The PDK used here is IHP SG13G2 with a modified .lib file: the timing, capacitance and power values were changed, while the .lef, .gds and wire RC files are unchanged. All results below are for the modified .lib, and differ from what the original PDK gives.

`src/rtl/lenet_pkg.sv`:
```
// Shared definitions for the LeNet layer scheduler slice.
//   - default widths for the shared bias_weights / result BRAM ports
//   - layer index constants (engine run order)
//   - scheduler state encoding (one-hot)
package lenet_pkg;

    localparam int LENET_NUM_LAYERS = 6;
    localparam int LENET_DATA_SIZE  = 8;
    localparam int LENET_WADDR_W    = 19;
    localparam int LENET_RADDR_W    = 15;
    localparam int LENET_IDX_W      = 3;

    localparam int L_CONV1 = 0;
    localparam int L_POOL1 = 1;
    localparam int L_CONV2 = 2;
    localparam int L_POOL2 = 3;
    localparam int L_FC1   = 4;
    localparam int L_FC2   = 5;

    typedef enum logic [5:0] {
        S_IDLE   = 6'b000001,
        S_SEEK   = 6'b000010,
        S_LAUNCH = 6'b000100,
        S_RUN    = 6'b001000,
        S_DRAIN  = 6'b010000,
        S_DONE   = 6'b100000
    } sched_state_e;

endpackage

```
`src/rtl/lenet_layer_sched_if.sv`:
```
// Engine-side handshake and shared BRAM port A bundle of the layer scheduler.
//   master : the scheduler (drives layer_en and the BRAM port, reads engine requests)
//   slave  : the engines / BRAM side
//   layer_en / layer_finish      one bit per engine
//   eng_*                        per-engine BRAM requests, engine i at [i*W +: W]
//   bias_weights_bram_* / result_bram_*   muxed port A of the shared BRAMs
interface lenet_layer_sched_if
    import lenet_pkg::*;
#(
    parameter int NUM_LAYERS = LENET_NUM_LAYERS,
    parameter int DATA_SIZE  = LENET_DATA_SIZE,
    parameter int WADDR_W    = LENET_WADDR_W,
    parameter int RADDR_W    = LENET_RADDR_W
);

    logic [NUM_LAYERS-1:0]           layer_en;
    logic [NUM_LAYERS-1:0]           layer_finish;
    logic [NUM_LAYERS-1:0]           eng_bw_ena;
    logic [NUM_LAYERS*WADDR_W-1:0]   eng_bw_addra;
    logic [NUM_LAYERS-1:0]           eng_rs_ena;
    logic [NUM_LAYERS-1:0]           eng_rs_wea;
    logic [NUM_LAYERS*RADDR_W-1:0]   eng_rs_addra;
    logic [NUM_LAYERS*DATA_SIZE-1:0] eng_rs_dina;

    logic                            bias_weights_bram_ena;
    logic [WADDR_W-1:0]              bias_weights_bram_addra;
    logic                            result_bram_ena;
    logic                            result_bram_wea;
    logic [RADDR_W-1:0]              result_bram_addra;
    logic [DATA_SIZE-1:0]            result_bram_dina;

    modport master (
        output layer_en,
        output bias_weights_bram_ena, bias_weights_bram_addra,
        output result_bram_ena, result_bram_wea, result_bram_addra, result_bram_dina,
        input  layer_finish,
        input  eng_bw_ena, eng_bw_addra,
        input  eng_rs_ena, eng_rs_wea, eng_rs_addra, eng_rs_dina
    );

    modport slave (
        input  layer_en,
        input  bias_weights_bram_ena, bias_weights_bram_addra,
        input  result_bram_ena, result_bram_wea, result_bram_addra, result_bram_dina,
        output layer_finish,
        output eng_bw_ena, eng_bw_addra,
        output eng_rs_ena, eng_rs_wea, eng_rs_addra, eng_rs_dina
    );

endinterface

```
`src/rtl/lenet_bram_port_mux.sv`:
```
// N:1 combinational mux of one BRAM port A.
// The per-engine request is {ena, payload}; payload carries wea/addr/dina
// packed by the caller (just addr for a read-only port).
//   force_off  1 = port idle: ena=0, payload=0
//   sel        engine index to pass through
//   ena_in     per-engine ena, pay_in per-engine payload at [i*PW +: PW]
//   ena / pay  to the BRAM
module lenet_bram_port_mux #(
    parameter int N     = 6,
    parameter int PW    = 19,
    parameter int SEL_W = 3
) (
    input  logic             force_off,
    input  logic [SEL_W-1:0] sel,
    input  logic [N-1:0]     ena_in,
    input  logic [N*PW-1:0]  pay_in,
    output logic             ena,
    output logic [PW-1:0]    pay
);

    always_comb begin
        ena = 1'b0;
        pay = '0;
        if (!force_off && (int'(sel) < N)) begin
            ena = ena_in[sel];
            pay = pay_in[int'(sel)*PW +: PW];
        end
    end

endmodule

```
`src/rtl/lenet_layer_sched.sv`:
```
// Top-level sequencer for the LeNet engines (conv_1 .. fc_2).
// Runs the layers selected by layer_mask one at a time in index order using
// each engine's en/finish handshake, and hands the shared bias_weights and
// result BRAM port A to the active engine only.
//   start/abort/layer_mask   pass control (mask sampled when start is accepted)
//   busy/done/error          pass status; error is sticky until the next start
//   layer_idx                current or last layer
//   bus (master)             engine en/finish, engine BRAM requests, BRAM port A
//
// state    | meaning
// S_IDLE   | waiting for start
// S_SEEK   | pick lowest masked layer >= search pointer
// S_LAUNCH | raise that engine's en, clear watchdog
// S_RUN    | engine running; wait for finish or watchdog
// S_DRAIN  | en low for one cycle so the engine parks
// S_DONE   | one-cycle done pulse
module lenet_layer_sched
    import lenet_pkg::*;
#(
    parameter int NUM_LAYERS = LENET_NUM_LAYERS,
    parameter int DATA_SIZE  = LENET_DATA_SIZE,
    parameter int WADDR_W    = LENET_WADDR_W,
    parameter int RADDR_W    = LENET_RADDR_W,
    parameter int TIMEOUT_W  = 24
) (
    input  logic                   clk,
    input  logic                   rst,
    input  logic                   start,
    input  logic                   abort,
    input  logic [NUM_LAYERS-1:0]  layer_mask,
    output logic                   busy,
    output logic                   done,
    output logic                   error,
    output logic [LENET_IDX_W-1:0] layer_idx,
    lenet_layer_sched_if.master    bus
);

    localparam int RS_PW = 1 + RADDR_W + DATA_SIZE;
    // Last watchdog value before saturation: en stays high 2**TIMEOUT_W-1 cycles.
    localparam logic [TIMEOUT_W-1:0] WD_LAST = {{(TIMEOUT_W-1){1'b1}}, 1'b0};
    localparam logic [LENET_IDX_W-1:0] IDX_LAST = LENET_IDX_W'(NUM_LAYERS-1);

    sched_state_e             state_q, state_d;
    logic                     busy_q, busy_d;
    logic                     done_q, done_d;
    logic                     error_q, error_d;
    logic [LENET_IDX_W-1:0]   idx_q, idx_d;
    logic [LENET_IDX_W-1:0]   ptr_q, ptr_d;
    logic [NUM_LAYERS-1:0]    en_q, en_d;
    logic [NUM_LAYERS-1:0]    mask_q, mask_d;
    logic [TIMEOUT_W-1:0]     wd_q, wd_d;

    logic                     found;
    logic [LENET_IDX_W-1:0]   found_idx;

    // Descending scan so the lowest qualifying index is the one kept.
    always_comb begin
        found     = 1'b0;
        found_idx = '0;
        for (int i = NUM_LAYERS - 1; i >= 0; i--) begin
            if (mask_q[i] && (i >= int'(ptr_q))) begin
                found     = 1'b1;
                found_idx = LENET_IDX_W'(i);
            end
        end
    end

    always_comb begin
        state_d = state_q;
        busy_d  = busy_q;
        done_d  = 1'b0;
        error_d = error_q;
        idx_d   = idx_q;
        ptr_d   = ptr_q;
        en_d    = en_q;
        mask_d  = mask_q;
        wd_d    = wd_q;
        if ((state_q != S_IDLE) && abort) begin
            // abort wins over a finish arriving on the same edge
            state_d = S_IDLE;
            en_d    = '0;
            busy_d  = 1'b0;
            error_d = 1'b1;
        end else begin
            case (state_q)
                S_IDLE: begin
                    if (start && !abort) begin
                        mask_d  = layer_mask;
                        error_d = 1'b0;
                        busy_d  = 1'b1;
                        idx_d   = LENET_IDX_W'(L_CONV1);
                        ptr_d   = LENET_IDX_W'(L_CONV1);
                        state_d = S_SEEK;
                    end
                end
                S_SEEK: begin
                    if (found) begin
                        idx_d   = found_idx;
                        state_d = S_LAUNCH;
                    end else begin
                        done_d  = 1'b1;
                        state_d = S_DONE;
                    end
                end
                S_LAUNCH: begin
                    en_d        = '0;
                    en_d[idx_q] = 1'b1;
                    wd_d        = '0;
                    state_d     = S_RUN;
                end
                S_RUN: begin
                    // wd_q==0 is the first en-high cycle; a finish seen there is stale
                    if (bus.layer_finish[idx_q] && (wd_q != '0)) begin
                        en_d    = '0;
                        state_d = S_DRAIN;
                    end else if (wd_q == WD_LAST) begin
                        en_d    = '0;
                        error_d = 1'b1;
                        busy_d  = 1'b0;
                        state_d = S_IDLE;
                    end else begin
                        wd_d = wd_q + 1'b1;
                    end
                end
                S_DRAIN: begin
                    if (idx_q == IDX_LAST) begin
                        done_d  = 1'b1;
                        state_d = S_DONE;
                    end else begin
                        ptr_d   = idx_q + 1'b1;
                        state_d = S_SEEK;
                    end
                end
                S_DONE: begin
                    busy_d  = 1'b0;
                    state_d = S_IDLE;
                end
                default: begin
                    state_d = S_IDLE;
                    en_d    = '0;
                    busy_d  = 1'b0;
                end
            endcase
        end
    end

    always_ff @(posedge clk) begin
        if (rst) begin
            state_q <= S_IDLE;
            busy_q  <= 1'b0;
            done_q  <= 1'b0;
            error_q <= 1'b0;
            idx_q   <= '0;
            ptr_q   <= '0;
            en_q    <= '0;
            mask_q  <= '0;
            wd_q    <= '0;
        end else begin
            state_q <= state_d;
            busy_q  <= busy_d;
            done_q  <= done_d;
            error_q <= error_d;
            idx_q   <= idx_d;
            ptr_q   <= ptr_d;
            en_q    <= en_d;
            mask_q  <= mask_d;
            wd_q    <= wd_d;
        end
    end

    assign busy         = busy_q;
    assign done         = done_q;
    assign error        = error_q;
    assign layer_idx    = idx_q;
    assign bus.layer_en = en_q;

    // The engine keeps the port through DRAIN so a trailing write lands.
    logic port_off;
    assign port_off = !((state_q == S_RUN) || (state_q == S_DRAIN));

    lenet_bram_port_mux #(
        .N     (NUM_LAYERS),
        .PW    (WADDR_W),
        .SEL_W (LENET_IDX_W)
    ) u_bw_mux (
        .force_off (port_off),
        .sel       (idx_q),
        .ena_in    (bus.eng_bw_ena),
        .pay_in    (bus.eng_bw_addra),
        .ena       (bus.bias_weights_bram_ena),
        .pay       (bus.bias_weights_bram_addra)
    );

    logic [NUM_LAYERS*RS_PW-1:0] rs_pay_in;
    logic [RS_PW-1:0]            rs_pay;

    for (genvar g = 0; g < NUM_LAYERS; g++) begin : g_rs_pack
        assign rs_pay_in[g*RS_PW +: RS_PW] = {bus.eng_rs_wea[g],
                                              bus.eng_rs_addra[g*RADDR_W +: RADDR_W],
                                              bus.eng_rs_dina[g*DATA_SIZE +: DATA_SIZE]};
    end

    lenet_bram_port_mux #(
        .N     (NUM_LAYERS),
        .PW    (RS_PW),
        .SEL_W (LENET_IDX_W)
    ) u_rs_mux (
        .force_off (port_off),
        .sel       (idx_q),
        .ena_in    (bus.eng_rs_ena),
        .pay_in    (rs_pay_in),
        .ena       (bus.result_bram_ena),
        .pay       (rs_pay)
    );

    assign bus.result_bram_wea   = rs_pay[RS_PW-1];
    assign bus.result_bram_addra = rs_pay[RADDR_W+DATA_SIZE-1 -: RADDR_W];
    assign bus.result_bram_dina  = rs_pay[DATA_SIZE-1:0];

endmodule
```
`src/flat_wrapper.sv`:
```
// flat-port wrapper written by rule: the top's interface ports become plain ports
module lenet_layer_sched_flat import lenet_pkg::*;
#(
    parameter int NUM_LAYERS = LENET_NUM_LAYERS,
    parameter int DATA_SIZE  = LENET_DATA_SIZE,
    parameter int WADDR_W    = LENET_WADDR_W,
    parameter int RADDR_W    = LENET_RADDR_W,
    parameter int TIMEOUT_W  = 24
)
  (clk, rst, start, abort, layer_mask, busy, done, error, layer_idx, bus_layer_en, bus_bias_weights_bram_ena, bus_bias_weights_bram_addra, bus_result_bram_ena, bus_result_bram_wea, bus_result_bram_addra, bus_result_bram_dina, bus_layer_finish, bus_eng_bw_ena, bus_eng_bw_addra, bus_eng_rs_ena, bus_eng_rs_wea, bus_eng_rs_addra, bus_eng_rs_dina);
  lenet_layer_sched_if #(.NUM_LAYERS(NUM_LAYERS), .DATA_SIZE(DATA_SIZE), .WADDR_W(WADDR_W), .RADDR_W(RADDR_W)) bus_i ();
  input  logic clk;
  input  logic rst;
  input  logic start;
  input  logic abort;
  input  logic [NUM_LAYERS-1:0] layer_mask;
  output logic busy;
  output logic done;
  output logic error;
  output logic [LENET_IDX_W-1:0] layer_idx;
  output wire logic [$bits(bus_i.layer_en)-1:0] bus_layer_en;
  output wire logic [$bits(bus_i.bias_weights_bram_ena)-1:0] bus_bias_weights_bram_ena;
  output wire logic [$bits(bus_i.bias_weights_bram_addra)-1:0] bus_bias_weights_bram_addra;
  output wire logic [$bits(bus_i.result_bram_ena)-1:0] bus_result_bram_ena;
  output wire logic [$bits(bus_i.result_bram_wea)-1:0] bus_result_bram_wea;
  output wire logic [$bits(bus_i.result_bram_addra)-1:0] bus_result_bram_addra;
  output wire logic [$bits(bus_i.result_bram_dina)-1:0] bus_result_bram_dina;
  input wire logic [$bits(bus_i.layer_finish)-1:0] bus_layer_finish;
  input wire logic [$bits(bus_i.eng_bw_ena)-1:0] bus_eng_bw_ena;
  input wire logic [$bits(bus_i.eng_bw_addra)-1:0] bus_eng_bw_addra;
  input wire logic [$bits(bus_i.eng_rs_ena)-1:0] bus_eng_rs_ena;
  input wire logic [$bits(bus_i.eng_rs_wea)-1:0] bus_eng_rs_wea;
  input wire logic [$bits(bus_i.eng_rs_addra)-1:0] bus_eng_rs_addra;
  input wire logic [$bits(bus_i.eng_rs_dina)-1:0] bus_eng_rs_dina;
  assign bus_layer_en = bus_i.layer_en;
  assign bus_bias_weights_bram_ena = bus_i.bias_weights_bram_ena;
  assign bus_bias_weights_bram_addra = bus_i.bias_weights_bram_addra;
  assign bus_result_bram_ena = bus_i.result_bram_ena;
  assign bus_result_bram_wea = bus_i.result_bram_wea;
  assign bus_result_bram_addra = bus_i.result_bram_addra;
  assign bus_result_bram_dina = bus_i.result_bram_dina;
  assign bus_i.layer_finish = bus_layer_finish;
  assign bus_i.eng_bw_ena = bus_eng_bw_ena;
  assign bus_i.eng_bw_addra = bus_eng_bw_addra;
  assign bus_i.eng_rs_ena = bus_eng_rs_ena;
  assign bus_i.eng_rs_wea = bus_eng_rs_wea;
  assign bus_i.eng_rs_addra = bus_eng_rs_addra;
  assign bus_i.eng_rs_dina = bus_eng_rs_dina;
  lenet_layer_sched #(.NUM_LAYERS(NUM_LAYERS), .DATA_SIZE(DATA_SIZE), .WADDR_W(WADDR_W), .RADDR_W(RADDR_W), .TIMEOUT_W(TIMEOUT_W)) u_core (.clk(clk), .rst(rst), .start(start), .abort(abort), .layer_mask(layer_mask), .busy(busy), .done(done), .error(error), .layer_idx(layer_idx), .bus(bus_i));
endmodule
```
`config.mk`:
```
export PLATFORM = ihp-sg13g2
export DESIGN_NAME = lenet_layer_sched_flat
export DESIGN_NICKNAME = d
export VERILOG_FILES = /design/src/rtl/lenet_pkg.sv /design/src/rtl/lenet_layer_sched_if.sv /design/src/rtl/lenet_bram_port_mux.sv /design/src/rtl/lenet_layer_sched.sv /design/src/flat_wrapper.sv
export SDC_FILE = /design/constraint.sdc
export NUM_CORES = 1
export LEC_CHECK = 0
export ABC_CLOCK_PERIOD_IN_PS = 1900
export BUFFER_PORTS_ARGS = -buffer_cell sg13g2_buf_2
export CAP_MARGIN = 0
export CORE_MARGIN = 20
export CORE_UTILIZATION = 40
export DETAILED_ROUTE_END_ITERATION = 16
export GPL_ROUTABILITY_DRIVEN = 0
export GPL_TIMING_DRIVEN = 0
export HOLD_SLACK_MARGIN = 0.02
export LIB_FILES = /design/modified/sg13g2_stdcell_typ_1p20V_25C.lib
export PLACE_DENSITY = 0.73
export SYNTH_ARGS = -nofsm -noshare
export SYNTH_HDL_FRONTEND = slang
export SYNTH_HIERARCHICAL = 1
export SYNTH_SLANG_ARGS = --single-unit
```
`constraint.sdc`:
```
create_clock -name clk -period 1.9 [get_ports clk]
set_clock_uncertainty 0.2 [all_clocks]
set_input_delay 0.19 -clock clk [delete_from_list [all_inputs] [get_ports clk]]
set_output_delay 0.19 -clock clk [all_outputs]
set_load 0.01 [all_outputs]
```
`ihp-sg13g2_excerpts/config.mk`:
```
# Some lines of ihp-sg13g2/config.mk
# A value set with ?= is a default, which the design's own settings replace.
export DONT_USE_CELLS += \
sg13g2_lgcp_1 \
sg13g2_sighold \
sg13g2_slgcp_1 \
sg13g2_dfrbp_2
export CORE_MARGIN ?= 17.5
export PLACE_DENSITY ?= 0.65
export MIN_ROUTING_LAYER    ?= Metal2
export MAX_ROUTING_LAYER    ?= Metal5
```
`ihp-sg13g2_excerpts/tech.lef`:
```
# Some lines of ihp-sg13g2/lef/sg13g2_tech.lef
LAYER Metal2
  TYPE ROUTING ;
  DIRECTION VERTICAL ;
  PITCH 0.48 ;
  WIDTH 0.20 ;
END Metal2
LAYER Metal3
  TYPE ROUTING ;
  DIRECTION HORIZONTAL ;
  PITCH 0.42 ;
  WIDTH 0.20 ;
END Metal3
LAYER Metal4
  TYPE ROUTING ;
  DIRECTION VERTICAL ;
  PITCH 0.48 ;
  WIDTH 0.20 ;
END Metal4
LAYER Metal5
  TYPE ROUTING ;
  DIRECTION HORIZONTAL ;
  PITCH 0.42 ;
  WIDTH 0.20 ;
END Metal5
# Some lines of ihp-sg13g2/lef/sg13g2_stdcell.lef
SITE CoreSite
  CLASS CORE ;
  SIZE 0.48 BY 3.78 ;
END CoreSite
```
`ihp-sg13g2_excerpts/setRC.tcl`:
```
# Some lines of ihp-sg13g2/setRC.tcl
# kohm/um and pF/um, for estimates until the routed wires are extracted.
set_layer_rc -layer Metal2 -resistance 2.53519E-03 -capacitance 1.69121E-04
set_layer_rc -layer Metal3 -resistance 1.54329E-03 -capacitance 1.82832E-04
set_layer_rc -layer Metal4 -resistance 6.31424E-04 -capacitance 1.66454E-04
set_layer_rc -layer Metal5 -resistance 6.84051E-04 -capacitance 8.57431E-05
set_wire_rc -signal -resistance 2.07259E-03 -capacitance 1.73072E-04
set_wire_rc -clock -resistance 2.48603E-03 -capacitance 1.44812E-04
```
`ihp-sg13g2_excerpts/modified/cells.lib`:
```
/* modified .lib: these are not the original PDK's values */
/* Excerpt of the modified library that the flow read. It holds, for a selection of cell families,
   the type with the most total area after synthesis. It also covers part of the worst setup path
   after synthesis. Delay tables are given for some arcs of that path, cut to the rows and columns
   near its slews and loads. Of an arc's conditions, only those that set its delay on the path are
   kept. Further tables are examples, with their first few index points only. Other cells,
   attributes and tables are omitted. */
/* /design/modified/sg13g2_stdcell_typ_1p20V_25C.lib (modified) */
library (sg13g2_stdcell_typ_1p20V_25C) {
  delay_model : table_lookup;
  capacitive_load_unit (1,pf);
  leakage_power_unit : "1pW";
  time_unit : "1ns";
  voltage_unit : "1V";
  input_threshold_pct_fall : 50;
  input_threshold_pct_rise : 50;
  nom_voltage : 1.2;
  output_threshold_pct_fall : 50;
  output_threshold_pct_rise : 50;
  slew_lower_threshold_pct_fall : 20;
  slew_lower_threshold_pct_rise : 20;
  slew_upper_threshold_pct_fall : 80;
  slew_upper_threshold_pct_rise : 80;
  power_lut_template (POWER_7x7ds1) {
    variable_1 : input_transition_time;
    variable_2 : total_output_net_capacitance;
  }
  lu_table_template (TIMING_DELAY_7x7ds1) {
    variable_1 : input_net_transition;
    variable_2 : total_output_net_capacitance;
  }
  power_lut_template (passive_POWER_7x1ds1) {
    variable_1 : input_transition_time;
  }
  cell (sg13g2_a21oi_1) {
    area : 9.072;
    cell_leakage_power : 155.689;
    pin (Y) {
      direction : "output";
      function : "!((A1*A2)+B1)";
      internal_power () {
        related_pin : "B1";
        rise_power (POWER_7x7ds1) {
          index_1 ("0.0186, 0.0966");
          index_2 ("0.001, 0.0234, 0.039");
          values ( \
            "0.00233707, 0.00280336, 0.00276035", \
            "0.00227512, 0.00254401, 0.00259406" \
          );
        }
      }
    }
    pin (A1) {
      direction : "input";
      capacitance : 0.00274267;
      rise_capacitance : 0.00271719;
      fall_capacitance : 0.00276815;
    }
    pin (A2) {
      direction : "input";
      capacitance : 0.00277504;
      rise_capacitance : 0.0028172;
      fall_capacitance : 0.00273288;
    }
    pin (B1) {
      direction : "input";
      capacitance : 0.00261924;
      rise_capacitance : 0.00268341;
      fall_capacitance : 0.00255509;
    }
  }
  cell (sg13g2_a22oi_1) {
    area : 10.8486;
    pin (Y) {
      direction : "output";
      function : "!((A1*A2)+(B1*B2))";
      timing () {
        related_pin : "A1";
        timing_sense : negative_unate;
        timing_type : combinational;
        when : "(A2 * B1)";
        cell_fall (TIMING_DELAY_7x7ds1) {
          index_1 ("0.0186, 0.0966");
          index_2 ("0.001, 0.0234, 0.039");
          values ( \
            "0.0369257, 0.115926, 0.169196", \
            "0.0631515, 0.150818, 0.204434" \
          );
        }
      }
    }
    pin (A1) {
      direction : "input";
      capacitance : 0.00282429;
      rise_capacitance : 0.00280332;
      fall_capacitance : 0.00284525;
    }
    pin (A2) {
      direction : "input";
      capacitance : 0.00281708;
      rise_capacitance : 0.00286382;
      fall_capacitance : 0.00277034;
    }
    pin (B1) {
      direction : "input";
      capacitance : 0.00276446;
      rise_capacitance : 0.0028893;
      fall_capacitance : 0.00263964;
    }
    pin (B2) {
      direction : "input";
      capacitance : 0.002744;
      rise_capacitance : 0.0028017;
      fall_capacitance : 0.00268632;
    }
  }
  cell (sg13g2_and2_1) {
    area : 9.072;
    cell_leakage_power : 227.056;
    pin (X) {
      direction : "output";
      function : "(A*B)";
      timing () {
        related_pin : "A";
        timing_sense : positive_unate;
        timing_type : combinational;
        cell_rise (TIMING_DELAY_7x7ds1) {
          index_1 ("0.0186, 0.0966, 0.174");
          index_2 ("0.001, 0.0234");
          values ( \
            "0.0629826, 0.128328", \
            "0.0935628, 0.159833", \
            "0.11363, 0.180685" \
          );
        }
      }
    }
    pin (A) {
      direction : "input";
      capacitance : 0.00279682;
      rise_capacitance : 0.00279881;
      fall_capacitance : 0.00279481;
    }
    pin (B) {
      direction : "input";
      capacitance : 0.00278973;
      rise_capacitance : 0.00284845;
      fall_capacitance : 0.00273101;
    }
  }
  cell (sg13g2_buf_16) {
    area : 45.36;
    cell_leakage_power : 1759.45;
    pin (X) {
      direction : "output";
      function : "A";
    }
    pin (A) {
      direction : "input";
      capacitance : 0.0197779;
      rise_capacitance : 0.0201095;
      fall_capacitance : 0.0194462;
    }
  }
  cell (sg13g2_buf_2) {
    area : 9.072;
    pin (X) {
      direction : "output";
      function : "A";
      timing () {
        related_pin : "A";
        timing_sense : positive_unate;
        timing_type : combinational;
        cell_rise (TIMING_DELAY_7x7ds1) {
          index_1 ("0.0966, 0.174, 0.3294");
          index_2 ("0.001, 0.0468, 0.078");
          values ( \
            "0.113145, 0.199315, 0.252212", \
            "0.142457, 0.230419, 0.283398", \
            "0.184878, 0.277958, 0.330073" \
          );
        }
      }
    }
    pin (A) {
      direction : "input";
      capacitance : 0.00303834;
      rise_capacitance : 0.00308908;
      fall_capacitance : 0.0029876;
    }
  }
  cell (sg13g2_dfrbpq_1) {
    area : 48.9888;
    cell_leakage_power : 525.831;
    pin (Q) {
      direction : "output";
      function : "IQ";
      timing () {
        related_pin : "CLK";
        timing_sense : non_unate;
        timing_type : rising_edge;
        cell_rise (TIMING_DELAY_7x7ds1) {
          index_1 ("0.0186, 0.0966");
          index_2 ("0.0234, 0.039, 0.0648");
          values ( \
            "0.23928, 0.286062, 0.363681", \
            "0.280478, 0.327385, 0.404618" \
          );
        }
      }
    }
    pin (CLK) {
      direction : "input";
      capacitance : 0.00254811;
      rise_capacitance : 0.0027318;
      fall_capacitance : 0.00233379;
      internal_power () {
        rise_power (passive_POWER_7x1ds1) {
          index_1 ("0.0186, 0.0966, 0.174");
          values ( \
            "0.0134771, 0.0130058, 0.013038" \
          );
        }
      }
    }
    pin (D) {
      direction : "input";
      capacitance : 0.00130605;
      rise_capacitance : 0.00129677;
      fall_capacitance : 0.00131534;
    }
    pin (RESET_B) {
      direction : "input";
      capacitance : 0.00467973;
      rise_capacitance : 0.00468886;
      fall_capacitance : 0.00467211;
    }
    ff (IQ,IQN) {
      clear : "RESET_B'";
      clocked_on : "CLK";
      next_state : "D";
    }
  }
  cell (sg13g2_inv_1) {
    area : 5.4432;
    cell_leakage_power : 111.516;
    pin (Y) {
      direction : "output";
      function : "!(A)";
      timing () {
        related_pin : "A";
        timing_sense : negative_unate;
        timing_type : combinational;
        cell_rise (TIMING_DELAY_7x7ds1) {
          index_1 ("0.0186, 0.0966");
          index_2 ("0.001, 0.0234");
          values ( \
            "0.0267341, 0.110366", \
            "0.0517834, 0.165593" \
          );
        }
      }
    }
    pin (A) {
      direction : "input";
      capacitance : 0.00260938;
      rise_capacitance : 0.00265647;
      fall_capacitance : 0.0025623;
    }
  }
  cell (sg13g2_mux2_1) {
    area : 18.144;
    cell_leakage_power : 507.458;
    pin (X) {
      direction : "output";
      function : "(!S*A0)+(S*A1)";
      timing () {
        related_pin : "S";
        timing_sense : negative_unate;
        timing_type : combinational;
        when : "(A0 * !A1)";
        cell_fall (TIMING_DELAY_7x7ds1) {
          index_1 ("0.0966, 0.174");
          index_2 ("0.001, 0.0234, 0.039");
          values ( \
            "0.147913, 0.204677, 0.235852", \
            "0.166209, 0.222872, 0.254174" \
          );
        }
      }
      internal_power () {
        related_pin : "S";
        rise_power (POWER_7x7ds1) {
          index_1 ("0.0186, 0.0966, 0.174");
          index_2 ("0.001, 0.0234, 0.039");
          values ( \
            "0.0100752, 0.0104977, 0.0105282", \
            "0.00997383, 0.0103749, 0.0104397", \
            "0.0099392, 0.0102617, 0.01033" \
          );
        }
      }
    }
    pin (A0) {
      direction : "input";
      capacitance : 0.00369813;
      rise_capacitance : 0.0037546;
      fall_capacitance : 0.00364165;
    }
    pin (A1) {
      direction : "input";
      capacitance : 0.00383653;
      rise_capacitance : 0.00389278;
      fall_capacitance : 0.00378029;
    }
    pin (S) {
      direction : "input";
      capacitance : 0.00671691;
      rise_capacitance : 0.00677846;
      fall_capacitance : 0.00665536;
    }
  }
  cell (sg13g2_nand2_1) {
    area : 7.2576;
    cell_leakage_power : 160.866;
    pin (Y) {
      direction : "output";
      function : "!(A*B)";
    }
    pin (A) {
      direction : "input";
      capacitance : 0.00352083;
      rise_capacitance : 0.00357172;
      fall_capacitance : 0.00346995;
    }
    pin (B) {
      direction : "input";
      capacitance : 0.00363331;
      rise_capacitance : 0.00377716;
      fall_capacitance : 0.00348944;
    }
  }
  cell (sg13g2_nand3_1) {
    area : 9.072;
    pin (Y) {
      direction : "output";
      function : "!(A*B*C)";
      timing () {
        related_pin : "B";
        timing_sense : negative_unate;
        timing_type : combinational;
        cell_fall (TIMING_DELAY_7x7ds1) {
          index_1 ("0.0186, 0.0966");
          index_2 ("0.001, 0.0234, 0.039");
          values ( \
            "0.0485165, 0.171665, 0.256296", \
            "0.0721638, 0.202989, 0.288047" \
          );
        }
      }
    }
    pin (A) {
      direction : "input";
      capacitance : 0.00351332;
      rise_capacitance : 0.0035572;
      fall_capacitance : 0.00346944;
    }
    pin (B) {
      direction : "input";
      capacitance : 0.00367158;
      rise_capacitance : 0.00380019;
      fall_capacitance : 0.00354297;
    }
    pin (C) {
      direction : "input";
      capacitance : 0.00363459;
      rise_capacitance : 0.00378231;
      fall_capacitance : 0.00348687;
    }
  }
  cell (sg13g2_nor2_1) {
    area : 7.2576;
    cell_leakage_power : 149.262;
    pin (Y) {
      direction : "output";
      function : "!(A+B)";
      timing () {
        related_pin : "A";
        timing_sense : negative_unate;
        timing_type : combinational;
        cell_rise (TIMING_DELAY_7x7ds1) {
          index_1 ("0.0186, 0.0966, 0.174");
          index_2 ("0.001, 0.0234");
          values ( \
            "0.049918, 0.205771", \
            "0.0780766, 0.242808", \
            "0.0933769, 0.275123" \
          );
        }
      }
    }
    pin (A) {
      direction : "input";
      capacitance : 0.00301027;
      rise_capacitance : 0.00298206;
      fall_capacitance : 0.00303849;
    }
    pin (B) {
      direction : "input";
      capacitance : 0.00288987;
      rise_capacitance : 0.00296284;
      fall_capacitance : 0.00281689;
    }
  }
  cell (sg13g2_o21ai_1) {
    area : 9.072;
    cell_leakage_power : 159.566;
    pin (Y) {
      direction : "output";
      function : "!((A1+A2)*B1)";
      timing () {
        related_pin : "A1";
        timing_sense : negative_unate;
        timing_type : combinational;
        cell_rise (TIMING_DELAY_7x7ds1) {
          index_1 ("0.0186, 0.0966");
          index_2 ("0.001, 0.0234");
          values ( \
            "0.0895676, 0.29966", \
            "0.127767, 0.343083" \
          );
        }
      }
    }
    pin (A1) {
      direction : "input";
      capacitance : 0.00357384;
      rise_capacitance : 0.00367203;
      fall_capacitance : 0.00347566;
    }
    pin (A2) {
      direction : "input";
      capacitance : 0.00354104;
      rise_capacitance : 0.00373919;
      fall_capacitance : 0.00334288;
    }
    pin (B1) {
      direction : "input";
      capacitance : 0.00340221;
      rise_capacitance : 0.0034976;
      fall_capacitance : 0.00330682;
    }
  }
  cell (sg13g2_or2_1) {
    area : 9.072;
    cell_leakage_power : 166.598;
    pin (X) {
      direction : "output";
      function : "(A+B)";
      timing () {
        related_pin : "A";
        timing_sense : positive_unate;
        timing_type : combinational;
        cell_rise (TIMING_DELAY_7x7ds1) {
          index_1 ("0.0186, 0.0966, 0.174");
          index_2 ("0.001, 0.0234, 0.039");
          values ( \
            "0.0445297, 0.0966494, 0.130961", \
            "0.073889, 0.126422, 0.160776", \
            "0.0928226, 0.146043, 0.180364" \
          );
        }
      }
    }
    pin (A) {
      direction : "input";
      capacitance : 0.00278969;
      rise_capacitance : 0.00277901;
      fall_capacitance : 0.00280035;
    }
    pin (B) {
      direction : "input";
      capacitance : 0.00259575;
      rise_capacitance : 0.00265432;
      fall_capacitance : 0.00253716;
    }
  }
  cell (sg13g2_tiehi) {
    area : 7.2576;
    cell_leakage_power : 112.648;
    pin (L_HI) {
      direction : "output";
      function : "1";
    }
  }
  cell (sg13g2_xnor2_1) {
    area : 14.5152;
    cell_leakage_power : 352.528;
    pin (Y) {
      direction : "output";
      function : "!(A^B)";
      timing () {
        related_pin : "A";
        timing_sense : non_unate;
        timing_type : combinational;
        cell_rise (TIMING_DELAY_7x7ds1) {
          index_1 ("0.0186, 0.0966, 0.174");
          index_2 ("0.001, 0.0234");
          values ( \
            "0.0538521, 0.184551", \
            "0.0811184, 0.216397", \
            "0.0980567, 0.243903" \
          );
        }
      }
    }
    pin (A) {
      direction : "input";
      capacitance : 0.00601532;
      rise_capacitance : 0.00605083;
      fall_capacitance : 0.0059798;
    }
    pin (B) {
      direction : "input";
      capacitance : 0.00544449;
      rise_capacitance : 0.00546728;
      fall_capacitance : 0.0054217;
    }
  }
}
```
Results with the modified .lib:
Word level (Yosys, flattened, before mapping). Cells that the tools add are included.

Flip-flop bits (word level): 51. Bits in latches: 0. Memory bits (writable): 0. Memory bits (read-only): 0. Output and inout bits: 57. Memories: 0.

Add/sub/neg operators: 2. $mul: 2. Divide/modulo/power cells: 0. Order comparisons: 9. Eq/ne operators: 19. Shifts and indexed selects: 2. Mux-type cells: 53. Bitwise gates (word level): 3. Reduce and logical (&&, ||, !) cells: 29.

Operator list (count): variable part select 144 x 9 -> 24 bit (1); variable part select 114 x 9 -> 19 bit (1); 2-to-1 mux 24 bit (3); one-hot mux 24 bit (2 select lines) (1); 2-to-1 mux 6 bit (7); one-hot mux 6 bit (5 select lines) (1); 2-to-1 mux 3 bit (9); adder 24 x 1 -> 24 bit (second input constant) (1); == test 24 bit (second input constant) (1); nonzero test 24 bit (1); 2-to-1 mux 1 bit (21); AND reduction 4 bit (5); 2-to-1 mux 19 bit (1); one-hot mux 6 bit (3 select lines) (1); one-hot mux 3 bit (2 select lines) (2); logical AND 1 bit (11); binary-select mux 1 bit (select 3 bit) (3); inequality test 3 x 1 -> 1 bit (second input constant) (3); multiplier 3 x 5 -> 8 bit (second input constant) (1); == test 6 x 1 -> 1 bit (second input constant) (1); == test 6 x 2 -> 1 bit (second input constant) (1); == test 6 x 3 -> 1 bit (second input constant) (1); == test 6 x 4 -> 1 bit (second input constant) (1); == test 6 x 5 -> 1 bit (second input constant) (1); 27 further kinds (40).

Logic depth before layout (Yosys ltp).
Depth after elaboration: 10. Mapped depth: 10.

Cells and area by module. Netlist, hierarchy kept.

Modules (own cells, without submodules): lenet_layer_sched (times used 1, cells an instance 375, area an instance 5588.2 um^2, sequential area each 2498.4 um^2); lenet_bram_port_mux (u_core.u_rs_mux) (times used 1, cells an instance 173, area an instance 2336.0 um^2, sequential area each 0.0 um^2); lenet_bram_port_mux (u_core.u_bw_mux) (times used 1, cells an instance 139, area an instance 2031.4 um^2, sequential area each 0.0 um^2).

Least setup slack after synthesis. No wires, ideal clock.

Kind: reg2reg. From: reg u_core.idx_q[1], in the netlist u_core/layer_idx[1]. To: reg u_core.wd_q[10]. Arrival time: 1.575 ns. Data required time: 1.567 ns. Setup slack: -0.008 ns. Stages on the path, launching flop included: 11. Period minus slack after synthesis: 1.908 ns. Cells stage by stage: dfrbpq_1 -> buf_2 -> mux2_1 -> a22oi_1 -> a22oi_1 -> buf_2 -> o21ai_1 -> buf_2 -> buf_4 -> nand3_1 -> a21oi_1.

Cells in the longest elaborated chain, start to end: 5.

Ends and longest elaborated chain: from (decl) (RTL line lenet_layer_sched.sv:47) `logic [LENET_IDX_W-1:0] idx_q, idx_d;`; from (signal assigned) (RTL line lenet_layer_sched.sv:163) `idx_q <= idx_d;`; binary-select mux 1 bit (select 3 bit) (RTL line lenet_layer_sched.sv:113) `if (bus.layer_finish[idx_q] && (wd_q != '0)) begin`; 2-to-1 mux 1 bit (implied by the code) (RTL line lenet_layer_sched.sv:113); logical AND 1 bit (RTL line lenet_layer_sched.sv:113); inequality test 2 bit (no line); AND reduction 4 bit (no line); to (signal assigned) (RTL line lenet_layer_sched.sv:167) `wd_q <= wd_d;`; to (decl) (RTL line lenet_layer_sched.sv:51) `logic [TIMEOUT_W-1:0] wd_q, wd_d;`.

No other way between the ends. The select of a mux whose other input is x is not followed. A chain may end at the register's enable or synchronous reset.

Worst setup path after layout.
From: reg u_core.wd_q[14]. To: reg u_core.wd_q[21].

Cells in the longest elaborated chain, start to end: 4.

Ends and longest elaborated chain (RTL line): adder 24 x 1 -> 24 bit / nonzero test 24 bit (equally long branches) (lenet_layer_sched.sv:122, lenet_layer_sched.sv:113); 2-to-1 mux 24 bit / logical AND 1 bit (equally long branches) (lenet_layer_sched.sv:116, lenet_layer_sched.sv:113); 2-to-1 mux 24 bit / inequality test 2 bit (equally long branches); one-hot mux 24 bit (2 select lines) / AND reduction 4 bit (equally long branches).

Several ways; a longest one is shown, not always the timed one. The select of a mux whose other input is x is not followed.

Use of the excerpt's cells after synthesis.
Instances and area: mux2_1 (count 147, area of all instances 2667.2 um^2); dfrbpq_1 (count 51, area of all instances 2498.4 um^2); a21oi_1 (count 87, area of all instances 789.3 um^2); nand2_1 (count 78, area of all instances 566.1 um^2); a22oi_1 (count 50, area of all instances 542.4 um^2); buf_16 (count 6, area of all instances 272.2 um^2); nand3_1 (count 29, area of all instances 263.1 um^2); nor2_1 (count 26, area of all instances 188.7 um^2); buf_2 (count 19, area of all instances 172.4 um^2); o21ai_1 (count 17, area of all instances 154.2 um^2); inv_1 (count 25, area of all instances 136.1 um^2); and2_1 (count 11, area of all instances 99.8 um^2); or2_1 (count 8, area of all instances 72.6 um^2); xnor2_1 (count 1, area of all instances 14.5 um^2); tiehi (count 1, area of all instances 7.3 um^2); types not in the excerpt (19) (count 131, area of all instances 1511.4 um^2); total (count 687, area of all instances 9955.5 um^2).

Slew, load and delay along the worst setup path after synthesis. No wires, ideal clock.

Kind: reg2reg. Launch clock arrival: 0.0000 ns.

Arc by arc: dfrbpq_1 (timing arc CLK -> Q, transitions rise -> rise, input slew 0.0000 ns, fanout 4, output load 0.0433 pF, cell delay 0.2892 ns); buf_2 (timing arc A -> X, transitions rise -> rise, input slew 0.1975 ns, fanout 10, output load 0.0410 pF, cell delay 0.2264 ns); mux2_1 (timing arc S -> X, transitions rise -> fall, input slew 0.1157 ns, fanout 1, output load 0.0028 pF, cell delay 0.1569 ns); a22oi_1 (timing arc A2 -> Y, transitions fall -> rise, input slew 0.0294 ns, fanout 1, output load 0.0028 pF, cell delay 0.0632 ns); a22oi_1 (timing arc A1 -> Y, transitions rise -> fall, input slew 0.0583 ns, fanout 1, output load 0.0030 pF, cell delay 0.0577 ns); buf_2 (timing arc A -> X, transitions fall -> fall, input slew 0.0421 ns, fanout 6, output load 0.0179 pF, cell delay 0.1148 ns); o21ai_1 (timing arc A1 -> Y, transitions fall -> rise, input slew 0.0494 ns, fanout 2, output load 0.0058 pF, cell delay 0.1496 ns); buf_2 (timing arc A -> X, transitions rise -> rise, input slew 0.1338 ns, fanout 10, output load 0.0413 pF, cell delay 0.2038 ns); buf_4 (timing arc A -> X, transitions rise -> rise, input slew 0.1148 ns, fanout 10, output load 0.0368 pF, cell delay 0.1808 ns); nand3_1 (timing arc B -> Y, transitions rise -> fall, input slew 0.0681 ns, fanout 1, output load 0.0027 pF, cell delay 0.0734 ns); a21oi_1 (timing arc A2 -> Y, transitions fall -> rise, input slew 0.0586 ns, fanout 1, output load 0.0013 pF, cell delay 0.0591 ns).

Arrival time: 1.5749 ns. Data required time: 1.5666 ns. Setup slack: -0.0083 ns.

Results with the modified .lib:
==> flow_summary.ini <==
[cells_and_area]
finalNonFillerCells = 1209
fin_area_um2 = 15900
nets = 1492
drive_above_1_share_pct = 42.9
syn_to_final_growth_pct = 59.9
antenna_cells = 0
nFillCells = 1241

[grt]
grt_max_degree = 9
grt_pass1_vias = 6903
metal4_usage_pct = 0.925
top_usage_layer = Metal2
grt_use_total_pct = 12.3
grtUsagemetal2_pct = 29.9
gr-total-overflow = 0
grt_pass1_wl_mm = 53.3
grt_use_metal3_pct = 19.2
antenna_found_initial = 0

[outcome]
outcome = finished, violations left
failed_checks = setup timing

[cts]
cts_tree = built
clockBufferDepth = 2
cts_buffers = 9
root_buffer = buf_8
cts_sinks = 51
clkTransAtPathRegs_ps = 40
cts_max_level = 3
clock_latency_ps = 230

[floorplan]
core.rowCount = 41
nWellTaps = 0
coreArea_um2 = 24400
start_util_pct = 40.8
die_x_um = 198
ios = 343
die-area_um2 = 39100
die_h_um = 198

[placed_design]
dp_cells = 1125
port_buffers = 342
place_hpwl_mm = 31.9
place_area_um2 = 13800

[critical_path]
slowest_stage = dfrbpq_2
critPathTopFamily = buffers and inverters
cp_common_cell = buf_16
path_class = register to register
path_cells = buf_1, nor4_2, and4_1, a22oi_1, o21ai_1, buf_2, buf_8, buf_16, buf_16, nand3_1, a21oi_1
worst-path-buf-inv = 5
r2r-start = u_core/wd_q[14]
cp_max_fo = 8
ff2ff_path_depth = 11
rrSetupSlack_ps = -30
cpPeakStageDelay_ps = 230
endpoint_kind = register
crit_arrival_ps = 1830
r2r_end = u_core/wd_q[21]
critical_path_required_ps = 1800
cp-start-kind = register

[route]
drcViolationCount = 0
drt-total-wl_mm = 38.9
dr.pass1.iters = 4
drt-initial-drc-count = 507
via_per_inst = 6.00
via_count = 7255
wl_per_cell_um = 32.2
ant_nets = 0

[timing]
fin_crit_sh_pct = 102
finalSetupViolCount = 13
tightestPinTransition_ps = 621
report.final.slew_viol_count = 0
setup_ws_ps = -31.0
rsz0062_at_grt = true
layout_min_cycle_time_ps = 1930
relSlewSlack_pct = 75.2
fin_tns_setup_ps = -202
drv_fanout = 0
hold_violations = 0
fmax_mhz = 518

[worst_hold_path]
whs_path_depth = 3
min_path_type = input pin to register
whs_endpoint = u_core/bus.layer_en[5]
hold_start = rst

[synth]
syn_area_per_cell_um2 = 14.5
synth_ff_type = dfrbpq_1
yosysUniqueCellTypes = 34
syn_area_um2 = 9960
yosys_warnings = 6
ys_seq_area_share_pct = 25.1
synthCells = 687
ys_ff_latch = 51

[pwr]
peakVddDrop_mv = 4.03
p_per_area_nw_per_um2 = 195
finalPower_mw = 3.11
power.leakage_nw = 1170

[flow_run]
cap_viol_max_count = 0
cell usage after synthesis, drive strengths merged (3+ instances only):
cell,count,area share (%)
nand3,29,2.6
nor4,17,2.3
nor2,28,2.1
o21ai,17,1.5
or4,3,0.44
nand2b,12,1.1
a21oi,87,7.9
mux2,147,27
nand4,9,0.98
dfrbpq,51,25
inv,25,1.4
buf,51,7.6
nand2,78,5.7
nor3,18,1.6
nor2b,11,1.1
or2,8,0.73
a22oi,50,5.4
nand3b,6,0.77
and2,11,1.0
a21o,22,2.8
area by class of cell:
type / count / area, um^2 / area share [%]
multi-input cells: 559 / 6830 / 42.9
repair buffers: 463 / 4930 / 31.0
flip-flops and latches: 51 / 2540 / 15.9
plain buffers: 46 / 873 / 5.48
tie cells: 51 / 370 / 2.32
clock buffers: 14 / 249 / 1.56
inverters: 25 / 136 / 0.855
cell usage in the layout, fill, tap and decap left out, types with 22 or more instances in the layout:
| cell | Yosys | layout |
|---|---|---|
| mux2_1 | 147 | 147 |
| a21oi_2 | 0 | 29 |
| buf_8 | 6 | 45 |
| nor2_1 | 26 | 22 |
| nand3_1 | 29 | 29 |
| inv_1 | 25 | 25 |
| dfrbpq_1 | 51 | 30 |
| buf_1 | 17 | 77 |
| buf_2 | 19 | 360 |
| nand2_1 | 78 | 76 |
| tiehi | 1 | 51 |
| a21oi_1 | 87 | 58 |
| a22oi_1 | 50 | 50 |
per-stage QoR:
stage          utilization, %  hold WS (ps)  setup slack [ps]
2_1_floorplan               -          86.1              1.92
3_3_place_gp             55.0           108              -365
3_5_place_dp             56.4           118             -1200
4_1_cts                  61.3          39.2              3.43
5_1_grt                  65.3          45.1             -97.3
6_report                 65.3          42.3             -31.0
worst max path at each step:
stage	start	endpoint	slack [ps]	cells after the start
2_1_floorplan	u_core/layer_idx[0]	u_core/wd_q[10]	2	10
3_3_place_gp	u_core/layer_idx[0]	u_core/wd_q[18]	-370	10
3_5_place_dp	u_core/layer_idx[0]	u_core/wd_q[11]	-1200	14
4_1_cts	u_core/wd_q[7]	u_core/wd_q[19]	3	8
5_1_grt	u_core/wd_q[14]	u_core/wd_q[19]	-100	11
6_report	u_core/wd_q[14]	u_core/wd_q[21]	-30	11
cell families (layout without fill, tap and decap cells):
group                     Yosys count  after routing  share of synthesized area [%]
AOI/OAI and AO/OA                 177            177                           17.9
other                               1             51                         0.0729
and+or+nand+nor                   233            233                           20.9
DFF                                51             51                           25.1
buffers and inverters              76            548                           8.93
muxes                             147            147                           26.8
xor gates and xnor gates            2              2                          0.292
sequential cells by signal, summed over array words and instances, names as in the netlist:
register             flops
u_core/error             1
u_core/bus.layer_en      6
u_core/layer_idx         3
u_core/wd_q             24
u_core/busy              1
u_core/ptr_q             3
u_core/done              1
u_core/mask_q            6
u_core/state_q           6
routing by layer:
metal,routed length (um),vias to the layer above,part of all wire [%]
Metal5,360,-,0.93
Metal4,2650,23,6.8
Metal3,17400,364,45
Metal2,18500,3327,48
Metal1,-,3541,-
power breakdown:
| part | switching, mW | internal (mW) | total (mW) |
|---|---|---|---|
| logic | 0.173 | 0.344 | 0.517 |
| registers | 0.00616 | 1.78 | 1.79 |
| clock network | 0.274 | 0.523 | 0.797 |
| total | 0.452 | 2.65 | 3.11 |
repair_timing:
| item | 4_1_cts | 5_1_grt |
|---|---|---|
| endpoints found under the setup margin | 86 | 77 |
| hold endpoints to repair | 7 | 0 |
| hold buffers | 7 | 0 |
| resized for setup | 116 | 94 |
| pin swaps | 14 | 40 |
| setup buffers | 43 | 31 |
worst min-delay path: stages:
cell	delay (ps)
buf_2	110
nand2b_2	120
a21oi_1	30
Note: power is estimated with default switching activity, not from simulation.
